<file path="src/rtl/regfile_pkg.sv">
// Register file constants shared by the regfile, decode and the late
// write-back queue.
package regfile_pkg;

  localparam int REG_AW = 5;
  localparam int REG_DW = 32;

  localparam logic [REG_AW-1:0] REG_ZERO = 5'd0;

endpackage

</file>
<file path="src/rtl/wbq_storage.sv">
// Entry array for the late write-back queue: one write port at tail,
// one read port at head, all entries exposed for forwarding.
module wbq_storage #(
  parameter int DEPTH = 4,
  parameter int W     = 37,
  parameter int PW    = $clog2(DEPTH)
) (
  input  logic                      clk,
  input  logic                      clr_n,
  input  logic                      we,
  input  logic [PW-1:0]             waddr,
  input  logic [W-1:0]              wdata,
  input  logic                      re,
  input  logic [PW-1:0]             raddr,
  output logic [W-1:0]              rdata,
  output logic [DEPTH-1:0][W-1:0]   entries,
  output logic [DEPTH-1:0]          valid
);

  logic [DEPTH-1:0][W-1:0] mem;

  always_ff @(posedge clk) begin
    if (we) mem[waddr] <= wdata;
  end

  // head and tail only coincide when empty or full, so re/we never collide
  always_ff @(posedge clk) begin
    if (!clr_n) begin
      valid <= '0;
    end else begin
      if (re) valid[raddr] <= 1'b0;
      if (we) valid[waddr] <= 1'b1;
    end
  end

  assign rdata   = mem[raddr];
  assign entries = mem;

endmodule

</file>
<file path="src/rtl/regfile_write_queue.sv">
// Late write-back queue: drains multdiv/memory results into the shared
// regfile write port when the main writeback is idle, and forwards them.
module regfile_write_queue
  import regfile_pkg::*;
#(
  parameter int DEPTH = 4,
  parameter int AW    = REG_AW,
  parameter int DW    = REG_DW
) (
  input  logic                     clk,
  input  logic                     clr_n,
  input  logic                     in_valid,
  output logic                     in_ready,
  input  logic [AW-1:0]            in_reg,
  input  logic [DW-1:0]            in_data,
  input  logic                     rf_busy,
  output logic                     wr_en,
  output logic [AW-1:0]            wr_reg,
  output logic [DW-1:0]            wr_data,
  input  logic [AW-1:0]            rd_regA,
  input  logic [AW-1:0]            rd_regB,
  output logic                     fwd_hitA,
  output logic                     fwd_hitB,
  output logic [DW-1:0]            fwd_dataA,
  output logic [DW-1:0]            fwd_dataB,
  output logic [$clog2(DEPTH):0]   count
);

  localparam int PW = $clog2(DEPTH);
  localparam int CW = PW + 1;
  localparam int EW = AW + DW;

  logic [PW-1:0]          head;
  logic [PW-1:0]          tail;
  logic                   accept;
  logic                   push;
  logic                   pop;
  logic [EW-1:0]          head_entry;
  logic [DEPTH-1:0][EW-1:0] entries;
  logic [DEPTH-1:0]       valid;

  assign in_ready = (count < CW'(DEPTH));
  assign accept   = in_valid && in_ready;
  assign push     = accept && (in_reg != AW'(REG_ZERO));
  assign pop      = (count != '0) && !rf_busy;

  wbq_storage #(
    .DEPTH (DEPTH),
    .W     (EW),
    .PW    (PW)
  ) u_storage (
    .clk     (clk),
    .clr_n   (clr_n),
    .we      (push),
    .waddr   (tail),
    .wdata   ({in_reg, in_data}),
    .re      (pop),
    .raddr   (head),
    .rdata   (head_entry),
    .entries (entries),
    .valid   (valid)
  );

  always_ff @(posedge clk) begin
    if (!clr_n) begin
      head    <= '0;
      tail    <= '0;
      count   <= '0;
      wr_en   <= 1'b0;
      wr_reg  <= '0;
      wr_data <= '0;
    end else begin
      if (push) tail <= tail + 1'b1;
      if (pop)  head <= head + 1'b1;
      count <= count + CW'(push) - CW'(pop);
      wr_en <= pop;
      if (pop) begin
        wr_reg  <= head_entry[EW-1:DW];
        wr_data <= head_entry[DW-1:0];
      end
    end
  end

  // Walk oldest to youngest so the last match wins.
  function automatic logic [DW:0] lookup(input logic [AW-1:0] rd);
    logic          hit;
    logic [DW-1:0] d;
    logic [PW-1:0] idx;
    hit = 1'b0;
    d   = '0;
    idx = '0;
    if (wr_en && (wr_reg == rd)) begin
      hit = 1'b1;
      d   = wr_data;
    end
    for (int i = 0; i < DEPTH; i++) begin
      idx = head + PW'(i);
      if (valid[idx] && (entries[idx][EW-1:DW] == rd)) begin
        hit = 1'b1;
        d   = entries[idx][DW-1:0];
      end
    end
    if (rd == AW'(REG_ZERO)) begin
      hit = 1'b0;
      d   = '0;
    end
    return {hit, d};
  endfunction

  always_comb begin
    {fwd_hitA, fwd_dataA} = lookup(rd_regA);
    {fwd_hitB, fwd_dataB} = lookup(rd_regB);
  end

endmodule

</file>
<file path="config.mk">
export PLATFORM = ihp-sg13g2
export DESIGN_NAME = regfile_write_queue
export DESIGN_NICKNAME = d
export VERILOG_FILES = /design/src/rtl/regfile_pkg.sv /design/src/rtl/wbq_storage.sv /design/src/rtl/regfile_write_queue.sv
export SDC_FILE = /design/constraint.sdc
export NUM_CORES = 1
export LEC_CHECK = 0
export ABC_CLOCK_PERIOD_IN_PS = 2200
export BUFFER_PORTS_ARGS = -buffer_cell sg13g2_buf_2
export CAP_MARGIN = 10
export CORE_UTILIZATION = 50
export DETAILED_ROUTE_END_ITERATION = 6
export PLACE_DENSITY = 0.7
export SYNTH_ARGS = -nofsm -noshare
export SYNTH_HDL_FRONTEND = slang
export SYNTH_SLANG_ARGS = --single-unit
export TNS_END_PERCENT = 20
</file>
<file path="constraint.sdc">
create_clock -name clk -period 2.2 [get_ports clk]
set_input_delay 0.11 -clock clk [delete_from_list [all_inputs] [get_ports clk]]
set_output_delay 0.11 -clock clk [all_outputs]
set_load 0.03 [all_outputs]
</file>
-- Word level (Yosys, flattened, before mapping)
Cells that the tools add are included.
- output and inout bits: 108
- input bits: 51
- flip-flop bits (word level): 197
- word-level logic and storage cells: 108
- magnitude comparators: 8
- add/subtract/negate cells: 6
- bitwise logic cells: 3
- equality and inequality tests: 10
- multiplexer cells: 50
- reductions and logical operators: 20
- operator list (cell ; count):
    $mux 32 ; 12
    $bmux 37 s2 ; 4
    $mux 37 ; 5
    $bwmux 148 ; 1
    $demux 37 s2 ; 1
    $eq 5x5->1 ; 10
    $mux 1 ; 18
    $logic_and 1x1->1 ; 15
    $lt 2x3->1 const B ; 5
    $mux 4 ; 3
    $logic_not 5->1 ; 2
    $bmux 1 s2 ; 4
    $reduce_bool 5->1 ; 1
    $add 2x1->2 const B ; 2
    $add 2x2->2 const B ; 2
    $and 4x4->4 ; 1
    $demux 1 s2 ; 2
    $ge 2x1->1 const B ; 2
    $not 4->4 ; 1
    $or 4x4->4 ; 1
    $add 3x1->3 ; 1
    $lt 3x3->1 const B ; 1
    $reduce_bool 3->1 ; 1
    $sub 3x1->3 ; 1
    $logic_not 1->1 ; 1

-- Depth between registers and ports, before layout
Gate-level depths: netlist (run 1).
- depth in word-level cells: 10
- depth in mapped cells: 12
- gate-level depth less buffers: 7

-- Hierarchy
Synthesis (run 1) repeated with hierarchy kept, for this count alone.
- cells, all modules: 1348
- area, all modules: 27863.1 µm²
- modules (own cells, without submodules) (module ; times used ; cells each ; area each (µm²) ; seq. area each (µm²)):
    regfile_write_queue ; 1 ; 963 ; 15597.8 ; 2204.5
    wbq_storage ; 1 ; 385 ; 12265.3 ; 7446.3

-- Least setup slack after synthesis (run 1)
No wires, ideal clock.
- path kind: flip-flop to output port
- from: reg head[0]
- to: out fwd_dataB[10]
- path buffers: 5
- stages on the path, launching flop included: 13
- data arrival time: 1555 ps
- data required time: 2090 ps
- slack: 535 ps
- path through: dfrbpq_1 buf_16 buf_16 mux2_2 xnor2_1 nand3_1 a221oi_1 buf_2 a221oi_1 buf_4 buf_8 nand2_1 o21ai_1
- longest elaborated chain between the ends: 9
- elaborated cells on any way between the ends: 32
- classes of those cells: add/sub: 3; eq/ne: 4; mux: 21; reduce/logical: 4
- ends and longest elaborated chain (element ; RTL line ; source):
    from (decl) ; regfile_write_queue.sv:33 ; logic [PW-1:0] head;
    from (signal assigned) ; regfile_write_queue.sv:74 ; if (pop) head <= head + 1'b1;
    $add 2x1->2 / $bmux 37 s2 (equally long branches) ; regfile_write_queue.sv:97, regfile_write_queue.sv:98, regfile_write_queue.sv:100 ;
    $bmux 37 s2 / $mux 37 (equally long branches) ; regfile_write_queue.sv:98, regfile_write_queue.sv:100 ;
    $mux 37 (implied by the code) / $eq 5x5->1 (equally long branches) ; regfile_write_queue.sv:100, regfile_write_queue.sv:98 ;
    $eq 5x5->1 / $logic_and 1x1->1 (equally long branches) ; regfile_write_queue.sv:98 ; if (valid[idx] && (entries[idx][EW-1:DW] == rd)) begin
    $logic_and 1x1->1 / $mux 32 (equally long branches) ; regfile_write_queue.sv:98 ;
    $mux 32 (2 in a row) ; regfile_write_queue.sv:98 ;
    $mux 32 (*) ; regfile_write_queue.sv:98 ;
    $mux 32 (*) ; regfile_write_queue.sv:103 ; if (rd == AW'(REG_ZERO)) begin
    to (decl) ; regfile_write_queue.sv:25 ; output logic [DW-1:0] fwd_dataB,
Mark *: on every way between the ends. The rest lies on a longest branch, timed or not. The select of a mux whose other input is x is not followed.

-- Worst setup path in the final report (run 1)
- from: reg head[0]
- to: out fwd_dataA[17]
- longest elaborated chain between the ends: 9
- elaborated cells on any way between the ends: 32
- classes of those cells: add/sub: 3; eq/ne: 4; mux: 21; reduce/logical: 4
- ends and longest elaborated chain (element ; RTL line ; source):
    $add 2x1->2 / $bmux 37 s2 (equally long branches) ; regfile_write_queue.sv:97, regfile_write_queue.sv:98, regfile_write_queue.sv:100 ;
    $bmux 37 s2 / $mux 37 (equally long branches) ; regfile_write_queue.sv:98, regfile_write_queue.sv:100 ;
    $mux 37 (implied by the code) / $eq 5x5->1 (equally long branches) ; regfile_write_queue.sv:100, regfile_write_queue.sv:98 ;
    $eq 5x5->1 / $logic_and 1x1->1 (equally long branches) ; regfile_write_queue.sv:98 ;
    $logic_and 1x1->1 / $mux 32 (equally long branches) ; regfile_write_queue.sv:98 ;
    $mux 32 (2 in a row) ; regfile_write_queue.sv:98 ;
    $mux 32 (*) ; regfile_write_queue.sv:98 ;
    $mux 32 (*) ; regfile_write_queue.sv:103 ;
    to (decl) ; regfile_write_queue.sv:24 ; output logic [DW-1:0] fwd_dataA,
Marks and branches as above.

==> results.md, run 1 <==
- The routed via count is about 14,000.
- The number of sinks on the clock net is 197.
- The first-pass GRT wire length is 101,000 um.
- The maximum vdd ir drop is ~8600 uV.
- The post-synthesis cell type with the largest combined area is sg13g2_dfrbpq_1.
- The average wire per standard cell is between 30 and 40 um.
- roughly 160 I/O pins were placed.
- The half-perimeter wire length after placement is roughly 51,000 um.
- The summed instance area of the synthesized netlist is between 20,000 and 30,000 sq um.
- The initial antenna violation count was 0.
- Counting cells, the worst reg-to-reg path comes to 7.
- The power density over the cells is 408 nW/um^2.
- The vertical extent of the die is 269 um.
- The final reports fail on fanout limit, setup timing.
- The area enclosed by the die boundary is 72,300 sq um.
- The number of antenna cells inserted is 0.
- The final max-slew violation count is 0.
- The iteration-0 DRC count of the detailed router is 1,016.
- The startpoint of the worst setup timing path is head[0]$_SDFFE_PN0P_.
- The share of synthesized area in the top cell type comes to a little over a third.
- Setup repair after global routing could not meet its margin everywhere.
- The filler cell count in the final layout is ~2,800.
- For the final database, setup skew stands at slightly below 7 ps.
- The tightest min-delay check is of the input pin to flop type.
- STA classifies the critical path startpoint as a flop.
- The post-layout utilization of the core is a little over three fifths.
- Clock-pin slew was measured on the worst setup and hold paths at around 30 ps.
- The TritonCTS clock tree is done.
- STA puts the critical path data required time at 2090 ps.
- In the routed layout, each cell is associated on average with a via count of between 6 and 7.
- The register with the most flip-flops in the layout has about 150 of them.
- The count of cells along the worst hold path is 3.
- The overall routing resource usage is 11.8%.
- Dividing the synthesized area by the synthesized cell count gives approximately 17 sq um.
- The max-fanout violation count is 1.
- Input and output buffers added on the ports amount to 158.
- The number of global-route vias before repair is 14,100.
- The H-tree depth reported by CTS is 5.
- In this run the horizontal extent of the chip is around 270 um.
- The highest net fanout along the worst path is 8.
- The endpoint class of the critical path is an output pin.
- The most critical setup path has its endpoint at fwd_dataA[17].
- Once the floorplan was initialized, standard cells occupied between 50% and 60% of the core.
- For the worst-skew pair, the clock arrives at the later sink with an insertion delay of around 380 ps.
- The first-pass detailed-route iteration total is 5.
- The worst setup slack for register-to-register paths is 590 ps.
- Of the cells placed in the final design, the portion with a size suffix greater than 1 is 17.9%.
- The placeable core region is approximately 54,000 sq um.
- The run finished, with violations left.
- The data arrival time of the critical path is 2280 ps.
- For the pin with the worst max-slew slack, the measured transition is around 440 ps.
- The most used standard cell by instance count after synthesis is sg13g2_mux2_1.
- The maximum number of pins on one net before global-route repair is 17.
- For this run, the post-layout net count is around 2,200.
- The cell row count is between 60 and 70.
- The setup violation total in the final timing report is 65.
- The most instantiated flip-flop cell in the synthesis netlist is sg13g2_dfrbpq_1.
- The worst register-to-register path begins at count[2]$_SDFF_PN0_.
- During tapcell insertion the tool placed 0 well taps.
- For this run, the top clock speed supported by timing is about 0.42 GHz.
- Sorting the synthesized cells by how often they occur yields 368 x sg13g2_mux2_1, 237 x sg13g2_nand2_1, 197 x sg13g2_dfrbpq_1, 133 x sg13g2_nor2_1, 83 x sg13g2_buf_2.
- The final worst-path setup slack is -186 ps.
- In the post-synthesis netlist, the biggest area contributors are sg13g2_dfrbpq_1 35%, sg13g2_mux2_1 24%, sg13g2_nand2_1 6.3%, sg13g2_a221oi_1 3.7%, sg13g2_nor2_1 3.5%.
- The count of nets left with antenna violations after detail routing is 0.
- Sequential elements use a little over a third of the synthesized area.
- At the end of routability-driven placement, the weighted congestion stood at approximately 0.53.
- From synthesis to final layout, the design area changed by 22.7%.
- TritonCTS created 49 clock buffers.
- The relative slew slack is between 80 and 90%.
- Synthesis inferred 197 register bits.
- The number of distinct library cells after synthesis is 38.
- The hold violation total from the final report was 0.
- The number of instances in the synthesized netlist is approximately 1,600.
- In this run the critical register-to-register path is captured at u_storage.entries[96]$_DFFE_PP_.
- In the routed design, unresolved DRC markers number 0.
- Summed over all layers, the global routing overflow is 0.
- Dividing the final minimum period by the clock period gives 108%.
- For this run, the number of Yosys warnings is 1.
- The aggregate routed wire length is roughly 66,000 um.
- The setup path with the least slack is of type flop to output pin.
- The root buffer cell is sg13g2_buf_8.
- In this run the deepest clock path goes through 3 buffers.
- The max-capacitance violation count is 0.
- The leakage power total is 1500 nW.
- The sum of negative setup slack is -7070 ps.
- The worst path in the final design needs a cycle of 2390 ps, including I/O delays and setup.
## placed cells by master, fill, tap and decap left out, drive strengths merged, types with 40 or more instances in the layout
cell type    netlist  final
dfrbpq           197    197
a21oi             60     60
a221oi            69     69
a22oi             58     58
dlygate4sd3        0     40
mux2             372    372
nand2            237    237
buf              188    485
o21ai             78     78
nor2             134    134
tiehi              1    197
## power by group
group | internal, mW | switching [mW]
sequential | 6.14 | 0.579
combinational | 1.96 | 1.68
clock | 2.17 | 1.17
total | 10.3 | 3.43
## cell families (layout without fill, tap and decap cells)
| family | after synthesis | in the layout | synth area share, % |
|---|---|---|---|
| and+or+nand+nor | 527 | 527 | 15.9 |
| xor gates and xnor gates | 55 | 55 | 2.92 |
| DFF | 197 | 197 | 35.3 |
| AOI/OAI and AO/OA | 265 | 265 | 10.6 |
| other | 1 | 197 | 0.0265 |
| muxes | 388 | 388 | 26.9 |
| buffers and inverters | 200 | 542 | 8.40 |
## area by class of cell
cell class,count,area [sq um],area share (%)
Multi-Input combinational cell,1235,15500,46.1
Sequential cell,197,9650,28.8
Timing Repair Buffer,476,5410,16.1
Clock buffer,49,1500,4.48
Tie cell,197,1430,4.26
Inverter,12,72.6,0.216
Clock inverter,5,27.2,0.0811
## per-stage QoR
step	instance area, sq um	instances	power [mW]	setup WS (ps)	hold WS (ps)
global route	33600	2171	14.3	-322	275
floorplan	28800	1829	9.28	535	197
detailed placement	30000	2027	10.1	50.7	281
CTS	33100	2156	13.6	-103	256
finish	33600	2171	13.7	-186	294
global placement	30000	2027	9.93	125	279
## worst max-delay path, stage by stage (launching register included)
cell and delay, ps:
sg13g2_dfrbpq_2 230, sg13g2_buf_16 100, sg13g2_buf_8 70, sg13g2_mux2_1 170, sg13g2_buf_1 90, sg13g2_xnor2_1 100, sg13g2_nand3_1 120, sg13g2_a221oi_1 240
sg13g2_buf_2 190, sg13g2_buf_8 110, sg13g2_a221oi_1 80, sg13g2_o21ai_1 200, sg13g2_buf_2 170
## worst min path at each step
stage,startpoint,to,slack (ps)
after global routing,clr_n,count[1]$_SDFF_PN0_,270
final,clr_n,count[1]$_SDFF_PN0_,290
after detailed placement,clr_n,count[1]$_SDFF_PN0_,280
after floorplan,clr_n,count[1]$_SDFF_PN0_,200
after global placement,clr_n,count[1]$_SDFF_PN0_,280
after CTS,clr_n,count[1]$_SDFF_PN0_,260
## metal layers
| metal | wire (um) | global-route usage, % | vias to the layer above |
|---|---|---|---|
| Metal4 | 4290 | 1.03 | 4 |
| Metal1 | - | - | 6845 |
| Metal3 | 29200 | 18.7 | 652 |
| Metal5 | 25 | 0 | - |
| Metal2 | 32600 | 28.7 | 6405 |
## repair_timing
| item | CTS | global route |
|---|---|---|
| setup buffers | 35 | 15 |
| setup endpoints to repair | 66 | 66 |
| resized for setup | 124 | 41 |
| hold endpoints to repair | 151 | 0 |
| hold buffers | 40 | 0 |
| pin swaps | 46 | 43 |
(Power assumes the default switching activity.)
==> run 2, diff against run 1 <==
ABC_AREA = 1   (was default)
PLACE_DENSITY = 0.69   (was 0.7)
==> run 2 against run 1 <==
The run still ends with fanout limit, setup timing unresolved. Combinational power up 51%. Sequential share of layout area down 2.8 points. Synthesized cell count up 42%. Critical path type unchanged. Via count up 25%. Clock skew up 6.9 ps. Critical endpoint is now fwd_dataA[5]. Sequential cell count unchanged. Worst setup slack better by 92 ps. Area after synthesis up 5.7%. Register-to-register slack worse by 540 ps. Global-route usage up 0.95 points.
==> results.md, run 2 <==
- The buffer levels on the longest clock path is 3 (unchanged).
- The count of nets left with antenna violations after detail routing is 0 (unchanged).
- The vertical extent of the die was 275 um (+2.4%).
- The number of ports placed on the die boundary is 159 (unchanged).
- The highest net fanout along the worst path is 8 (unchanged).
- TritonCTS built the clock tree.
- The multi-input combinational cell area is 16,600 sq um (+6.9%).
- The most frequent standard cell in the layout excluding fill and tap cells is sg13g2_nand2_1.
- The final max-slew violation count is 0 (unchanged).
- The register clock-pin slew on the reported worst setup and hold paths is 30 ps (about the same).
- The flow ran to the end, but the final reports show violations.
- The hold violation total from the final report was 0 (unchanged).
- The maximum vdd ir drop is 9260 uV (+8.0%).
- The routed via count came to 17,400 (+25%).
- The tightest min-delay check is of the input pin to flop type.
- STA classifies the critical path endpoint as an output pin.
- The achievable clock frequency is 0.436 GHz (+4.0%).
- The clock latency on the worst-skew pair is 390 ps (about the same).
- The cell count of the worst reg-to-reg path is 23 (+16).
- The setup clock skew after layout was 13.7 ps (+6.87 ps).
- The starting density of the core is 50.6% (-0.28 points).
- The summed instance area of the synthesized netlist is 28,900 sq um (+5.7%).
- The average wire per standard cell came to 26.4 um (-13%).
- The number of tap cells inserted came to 0 (unchanged).
- The number of antenna cells inserted is 0 (unchanged).
- The average cell area after synthesis is 12.5 sq um (-26%).
- The iteration-0 DRC count of the detailed router came to 1,143 (+13%).
- The number of distinct library cells after synthesis is 32 (-16%).
- Compared with the post-synthesis result, the final layout area differs by 28.6%.
- The wire length on Metal4 came to 4970 um (+16%).
- The detailed-routed wire length on Metal3 was 39,200 um (+34%).
- The clock buffer count from CTS is 49 (unchanged).
- The cell row count is 63 (+3.3%).
- The power density over the cells is 417 nW/um^2 (+2.2%).
- The final critical-path required period is 2290 ps (-91.8 ps).
- The post-synthesis cell type with the largest combined area is sg13g2_dfrbpq_1.
- The overall die width came to 275 um (+2.4%).
- The max-fanout violation count is 1 (unchanged).
- The root buffer cell is sg13g2_buf_8.
- The max-capacitance violation count is 0 (unchanged).
- The flip-flop count of the largest register, all copies and words added is 148 (unchanged).
- The final instance area is 37,200 sq um (+11%).
- The fraction of synthesized cell area taken by the top area cell type is 33.4% (-1.9 points).
- The data arrival time of the critical path is 2180 ps (-100 ps).
- The footprint of the flip-flops and latches was 9650 sq um (unchanged).
- The checks that failed: fanout limit, setup timing.
- In the synthesized netlist, the cells that appear most often are 565 x sg13g2_nand2_1, 359 x sg13g2_o21ai_1, 197 x sg13g2_dfrbpq_1, 189 x sg13g2_a21oi_1, 189 x sg13g2_nor2_1.
- The minimum setup slack after placement is 38.7 ps (-12.0 ps).
- The aggregate routed wire length is 77,700 um (+18%).
- Setup repair after global routing could not meet its margin everywhere.
- The initial antenna violation count is 0 (unchanged).
- The type of the worst setup path is flop to output pin.
- The final worst-path setup slack came to -93.9 ps (+91.8 ps).
- In the layout the commonest cells are 472 x sg13g2_nand2_1, 359 x sg13g2_o21ai_1, 210 x sg13g2_buf_1.
- The post-place instance area is 31,600 sq um (+5.3%).
- The most instantiated flip-flop cell in the synthesis netlist is sg13g2_dfrbpq_1.
- The setup violation total in the final timing report is 57 (-12%).
- The number of sinks on the clock net came to 197 (unchanged).
- The post-route clock period utilization came to 104% (-4.2 points).
- The slew at the pin closest to its max-slew limit is 487 ps (+45.7 ps).
- The H-tree depth reported by CTS is 5 (unchanged).
- The required time of the critical path is 2090 ps (about the same).
- The Metal2 routing resource usage after global routing was 26.8% (-1.9 points).
- The filler cell count in the final layout is 2,961 (+7.0%).
- The fraction of Metal4 tracks used by global routing is 0.723% (-0.30 points).
- The detailed-routing wirelength on Metal2 is 33,400 um (+2.7%).
- The Metal3 track demand over resource came to 23.8% (+5.1 points).
- The via count normalized by instance count is 5.90 (-7.8%).
- The half-perimeter wire length after placement is 60,200 um (+18%).
- By area the synthesized netlist is led by sg13g2_dfrbpq_1 33%, sg13g2_nand2_1 14%, sg13g2_o21ai_1 11%, sg13g2_a21oi_1 5.9%, sg13g2_nand3_1 5.1%.
- The relative slew slack is 80.6% (-1.8 points).
- The count of input and output buffers is 158 (unchanged).
- The first-pass GRT wire length is 114,000 um (+14%).
- The first-pass detailed-route iteration total came to 5 (unchanged).
- The count of unresolved DRC violations after routing was 0 (unchanged).
- The area enclosed by the die boundary is 75,900 sq um (+4.9%).
- The number of instances in the synthesized netlist is 2,318 (+42%).
- The layout cell share with drive strength beyond 1 is 20.8% (+2.9 points).
- The number of warnings issued by yosys is 1 (unchanged).
- The count of nets after finishing is 2,995 (+35%).
- After global routing, the most crowded layer is Metal2.
- The total chip power came to 15.5 mW (+13%).
- The maximum number of pins on one net before global-route repair is 17 (unchanged).
- The register area share after synthesis is 33.4% (-1.9 points).
- The most used standard cell by instance count after synthesis is sg13g2_nand2_1.
- The number of global-route vias before repair came to 17,200 (+22%).
- The count of cells along the worst hold path is 3 (unchanged).
- The weighted congestion at the end of routability-driven global placement was 0.559 (+5.8%).
- The number of synthesized register bits was 197 (unchanged).
- The final global-route overflow total is 0 (unchanged).
- The startpoint class of the critical path is a flop.
- The placeable core region was 57,200 sq um (+6.3%).
- The leakage power total is 1540 nW (+2.2%).
- The overall routing resource usage is 12.8% (+0.95 points).
run 2: report_power, final:
group | total, mW | internal (mW) | switching, mW
Clock | 3.37 | 2.17 | 1.20
Combinational | 5.51 | 2.28 | 3.23
Sequential | 6.61 | 6.06 | 0.553
Total | 15.5 | 10.5 | 4.99
run 2: area by class of cell:
type / count / share of cell area (%)
Clock inverter: 5 / 0.0732
Clock buffer: 49 / 4.05
Inverter: 113 / 1.86
Timing Repair Buffer: 578 / 19.6
Multi-Input combinational cell: 1808 / 44.5
Tie cell: 197 / 3.85
Sequential cell: 197 / 26.0
run 2: worst max-delay path: stages, from the launching register on:
cell,delay (ps)
sg13g2_dfrbpq_2,200
sg13g2_buf_8,100
sg13g2_xnor2_1,130
sg13g2_buf_4,150
sg13g2_buf_16,80
sg13g2_nand2_2,50
sg13g2_nand2_2,60
sg13g2_xnor2_1,140
sg13g2_nand2_2,90
sg13g2_nor2_2,80
sg13g2_nand2_2,60
sg13g2_buf_8,100
sg13g2_buf_8,80
sg13g2_inv_4,50
sg13g2_nand2_1,80
sg13g2_nand2_2,50
sg13g2_nand2_2,50
sg13g2_a21oi_2,130
sg13g2_buf_8,120
run 2: metal layers:
metal	up-vias	share of wire, %
Metal1	8793	-
Metal2	7922	43
Metal3	673	50
Metal4	12	6.4
Metal5	-	0.085
run 2: final timing paths:
kind                                   startpoint                          endpoint  slack (ps)
hold reg to reg   u_storage.entries[11]$_DFFE_PP_   u_storage.entries[11]$_DFFE_PP_         290
hold / removal                         in_data[0]  u_storage.entries[111]$_DFFE_PP_           9
setup / recovery             head[0]$_SDFFE_PN0P_                      fwd_dataA[5]         -90
setup reg to reg             head[1]$_SDFFE_PN0P_          wr_data[17]$_SDFFE_PN0P_          50
run 2: cells by family (layout without fill, tap and decap cells):
group	count (synthesis)	after routing	synth area share, %
muxes	34	34	2.13
DFF	197	197	33.4
xor gates and xnor gates	36	36	1.81
other	1	197	0.0251
and+or+nand+nor	1129	1129	31.1
buffers and inverters	312	745	11.6
AOI/OAI and AO/OA	609	609	20.0
run 2: repair_timing:
action / CTS / global route
hold buffers: 36 / 0
endpoints found under the setup margin: 66 / 67
endpoints found under the hold margin: 136 / 0
resized for setup: 291 / 192
pin swaps: 70 / 75
setup buffers: 56 / 33
run 2: per-stage QoR:
step / setup TNS [ps] / cells / utilization (%) / hold WS (ps)
CTS: -3050 / 2919 / 62.8 / 0.408
global placement: 0 / 2773 / 55.3 / 278
floorplan: 0 / 2514 / - / 209
detailed placement: 0 / 2773 / 55.3 / 282
finish: -2700 / 2947 / 65.0 / 9.16
global route: -11570 / 2947 / 65.0 / 3.21
==> run 3, diff against run 2 <==
GPL_TIMING_DRIVEN = 1   (was default)
RECOVER_POWER = 50   (was default)
==> run 3 against run 2 <==
The run still ends with fanout limit, setup timing unresolved. Sequential power about the same. Critical path depth down 1. Power down 0.17%. Hold slack better by 1.2 ps. Global-route usage unchanged. Final cell count unchanged.
==> results.md, run 3 (synthesis results as in run 2) <==
- The TritonCTS clock tree is done.
- The run finished, with violations left.
- The type of the worst setup path is flop to output pin.
- STA classifies the critical path endpoint as an output pin.
- The post-layout utilization of the core is 64.9% (-0.15 points).
- The startpoint of the worst register-to-register path is head[0]$_SDFFE_PN0P_.
- The overall die width is 275 um (unchanged).
- The detailed-routed wire length on Metal3 was 38,900 um (-0.68%).
- The worst stage delay on the critical path is 200 ps (about the same).
- The leakage power total is 1540 nW (-0.12%).
- The clock latency on the worst-skew pair is 390 ps (about the same).
- The slew at the pin closest to its max-slew limit is 487 ps (+0.0815 ps).
- The count of cells along the worst hold path is 3 (unchanged).
- The weighted congestion at the end of routability-driven global placement was 0.559 (unchanged).
- The end of the worst hold path is u_storage.entries[111]$_DFFE_PP_.
- The number of antenna cells inserted is 0 (unchanged).
- The highest net fanout along the worst path is 8 (unchanged).
- Walking the worst path, the cells encountered are buf_8 > xnor2_1 > buf_4 > buf_16 > nand2_2 > nand2_2 > xnor2_1 > nand2_2 > nor2_2 > nand2_2 > buf_8 > buf_8 > buf_8 > o21ai_1 > nand2b_2 > a21oi_2 > buf_8.
- STA classifies the critical path startpoint as a flop.
- The initial antenna violation count is 0 (unchanged).
- The count of input and output buffers was 158 (unchanged).
- The cell row count came to 63 (unchanged).
- The cell count of the worst reg-to-reg path is 24 (+4.3%).
- The total chip power is 15.5 mW (-0.17%).
- The sum of buffers and inverters on the critical path is 7 (unchanged).
- The buffer levels on the longest clock path is 3 (unchanged).
- The count of unresolved DRC violations after routing is 0 (unchanged).
- The first-pass GRT wire length is 114,000 um (unchanged).
- The first-pass detailed-route iteration total is 5 (unchanged).
- The number of tap cells inserted was 0 (unchanged).
- The via count normalized by instance count came to 5.91 (about the same).
- The max-fanout violation count is 1 (unchanged).
- The maximum number of pins on one net before global-route repair is 17 (unchanged).
- The register clock-pin slew on the reported worst setup and hold paths is 30 ps (about the same).
- The library cells used most frequently in the layout, excluding fill and tap cells, are 472 x sg13g2_nand2_1, 359 x sg13g2_o21ai_1, 256 x sg13g2_buf_1.
- Leaving out fill and tap cells, the most frequent cell in the layout is sg13g2_nand2_1.
- The sum of negative setup slack is -2370 ps (+328 ps).
- The worst setup slack for register-to-register paths is 50 ps (about the same).
- The cell with the largest stage delay on the worst path is sg13g2_dfrbpq_2.
- The iteration-0 DRC count of the detailed router is 1,219 (+6.6%).
- The max-capacitance violation count is 0 (unchanged).
- The number of global-route vias before repair was 17,200 (unchanged).
- The root buffer cell is sg13g2_buf_8.
- The cell that appears most often on the critical path is sg13g2_buf_8.
- The minimum setup slack after placement is 38.7 ps (unchanged).
- The number of ports placed on the die boundary came to 159 (unchanged).
- The count of nets left with antenna violations after detail routing is 0 (unchanged).
- The area growth from synthesis to layout is 28.3%.
- The checks that failed: fanout limit, setup timing.
- The half-perimeter wire length after placement was 60,200 um (unchanged).
- The data arrival time of the critical path was 2180 ps (about the same).
- The placeable core region came to 57,200 sq um (unchanged).
- The final critical-path required period came to 2290 ps (+0.691 ps).
- The final max-slew violation count is 0 (unchanged).
- The terminus of the critical flop-to-flop path is wr_data[17]$_SDFFE_PN0P_.
- The post-route clock period utilization came to 104% (about the same).
- The hold violation total from the final report is 0 (unchanged).
- The count of nets after finishing was 2,995 (unchanged).
- The relative slew slack is 80.6% (about the same).
- The path class of the lowest-slack min-delay path is input pin to flop.
- The wire length on Metal4 is 5020 um (+1.0%).
- The final global-route overflow total is 0 (unchanged).
- The achievable clock frequency is 0.436 GHz (about the same).
- The overall routing resource usage is 12.8% (unchanged).
- The setup violation total in the final timing report came to 54 (-5.3%).
- The routed via count came to 17,400 (+0.086%).
- The aggregate routed wire length came to 77,500 um (-0.23%).
- The power density over the cells is 417 nW/um^2 (about the same).
- The post-route non-filler standard cell count is 2,947 (unchanged).
- The average wire per standard cell is 26.3 um (-0.23%).
- Setup repair after global routing could not meet its margin everywhere.
- The clock buffer count from CTS was 49 (unchanged).
- The area enclosed by the die boundary came to 75,900 sq um (unchanged).
- The final worst-path setup slack is -94.6 ps (-0.691 ps).
- The setup clock skew after layout came to 14.4 ps (+0.719 ps).
- The vertical extent of the die came to 275 um (unchanged).
- The layout cell share with drive strength beyond 1 is 19.2% (-1.6 points).
- The source of the worst hold timing path is in_data[0].
- The number of sinks on the clock net was 197 (unchanged).
- The cell count after placement was 2,773 (unchanged).
- The detailed-routing wirelength on Metal2 is 33,400 um (-0.19%).
- The H-tree depth reported by CTS is 5 (unchanged).
- The kind of cell with the highest combined delay on the critical path is buffers and inverters.
- The flip-flop count of the largest register, all copies and words added is 148 (unchanged).
- The required time of the critical path came to 2090 ps (about the same).
- The maximum vdd ir drop is 9240 uV (-0.23%).
- The starting density of the core is 50.6% (unchanged).
## run 3: changes by cell type in the layout (fill, tap and decap cells not counted)
| cell | previous run | this run |
|---|---|---|
| sg13g2_buf_1 | 210 | 256 |
| sg13g2_buf_2 | 172 | 126 |
## run 3: repair_timing
action | CTS | global route
pin swaps | 70 | 75
setup buffers | 56 | 33
endpoints found under the hold margin | 136 | 0
hold buffers | 36 | 0
endpoints found under the setup margin | 66 | 67
resized for setup | 291 | 192
## run 3: routing by layer
metal   GRT usage, %  vias to the layer above  part of all wire [%]
Metal1             -                     8792                     -
Metal2          26.8                     7892                    43
Metal3          23.8                      700                    50
Metal4         0.723                       31                   6.5
Metal5             0                        -                  0.21
## run 3: worst max path at each step
stage | depth (start not counted) | from | endpoint
after floorplan | 12 | head[0]$_SDFFE_PN0P_ | fwd_dataA[10]
after global routing | 17 | head[0]$_SDFFE_PN0P_ | fwd_dataA[1]
after global placement | 15 | head[1]$_SDFFE_PN0P_ | fwd_dataA[2]
after CTS | 13 | head[0]$_SDFFE_PN0P_ | fwd_dataA[18]
final | 17 | head[0]$_SDFFE_PN0P_ | fwd_dataA[8]
after detailed placement | 15 | head[1]$_SDFFE_PN0P_ | fwd_dataA[2]
## run 3: worst min-delay path, stage by stage
cell            delay (ps)
sg13g2_buf_2            60
sg13g2_inv_1           100
sg13g2_a21oi_1          80
## run 3: metrics by stage
step                      hold slack [ps]  instance area, sq um
after global routing                 3.21                 37100
after global placement                278                 31600
final                                10.3                 37100
after detailed placement              282                 31600
after floorplan                       209                 30300
after CTS                           0.408                 35900
## run 3: report_power, final
group          total (mW)  switching (mW)  internal [mW]
logic                5.49            3.23           2.26
clock network        3.38            1.21           2.17
registers            6.60           0.547           6.06
total                15.5            4.99           10.5
## run 3: layout make-up
type	count	area [sq um]
inverter	113	691
fill	2984	20100
clock buffer	49	1500
multi-input combinational	1808	16600
tie	197	1430
sequential	197	9650
clock inverter	5	27.2
timing repair buffer	578	7220
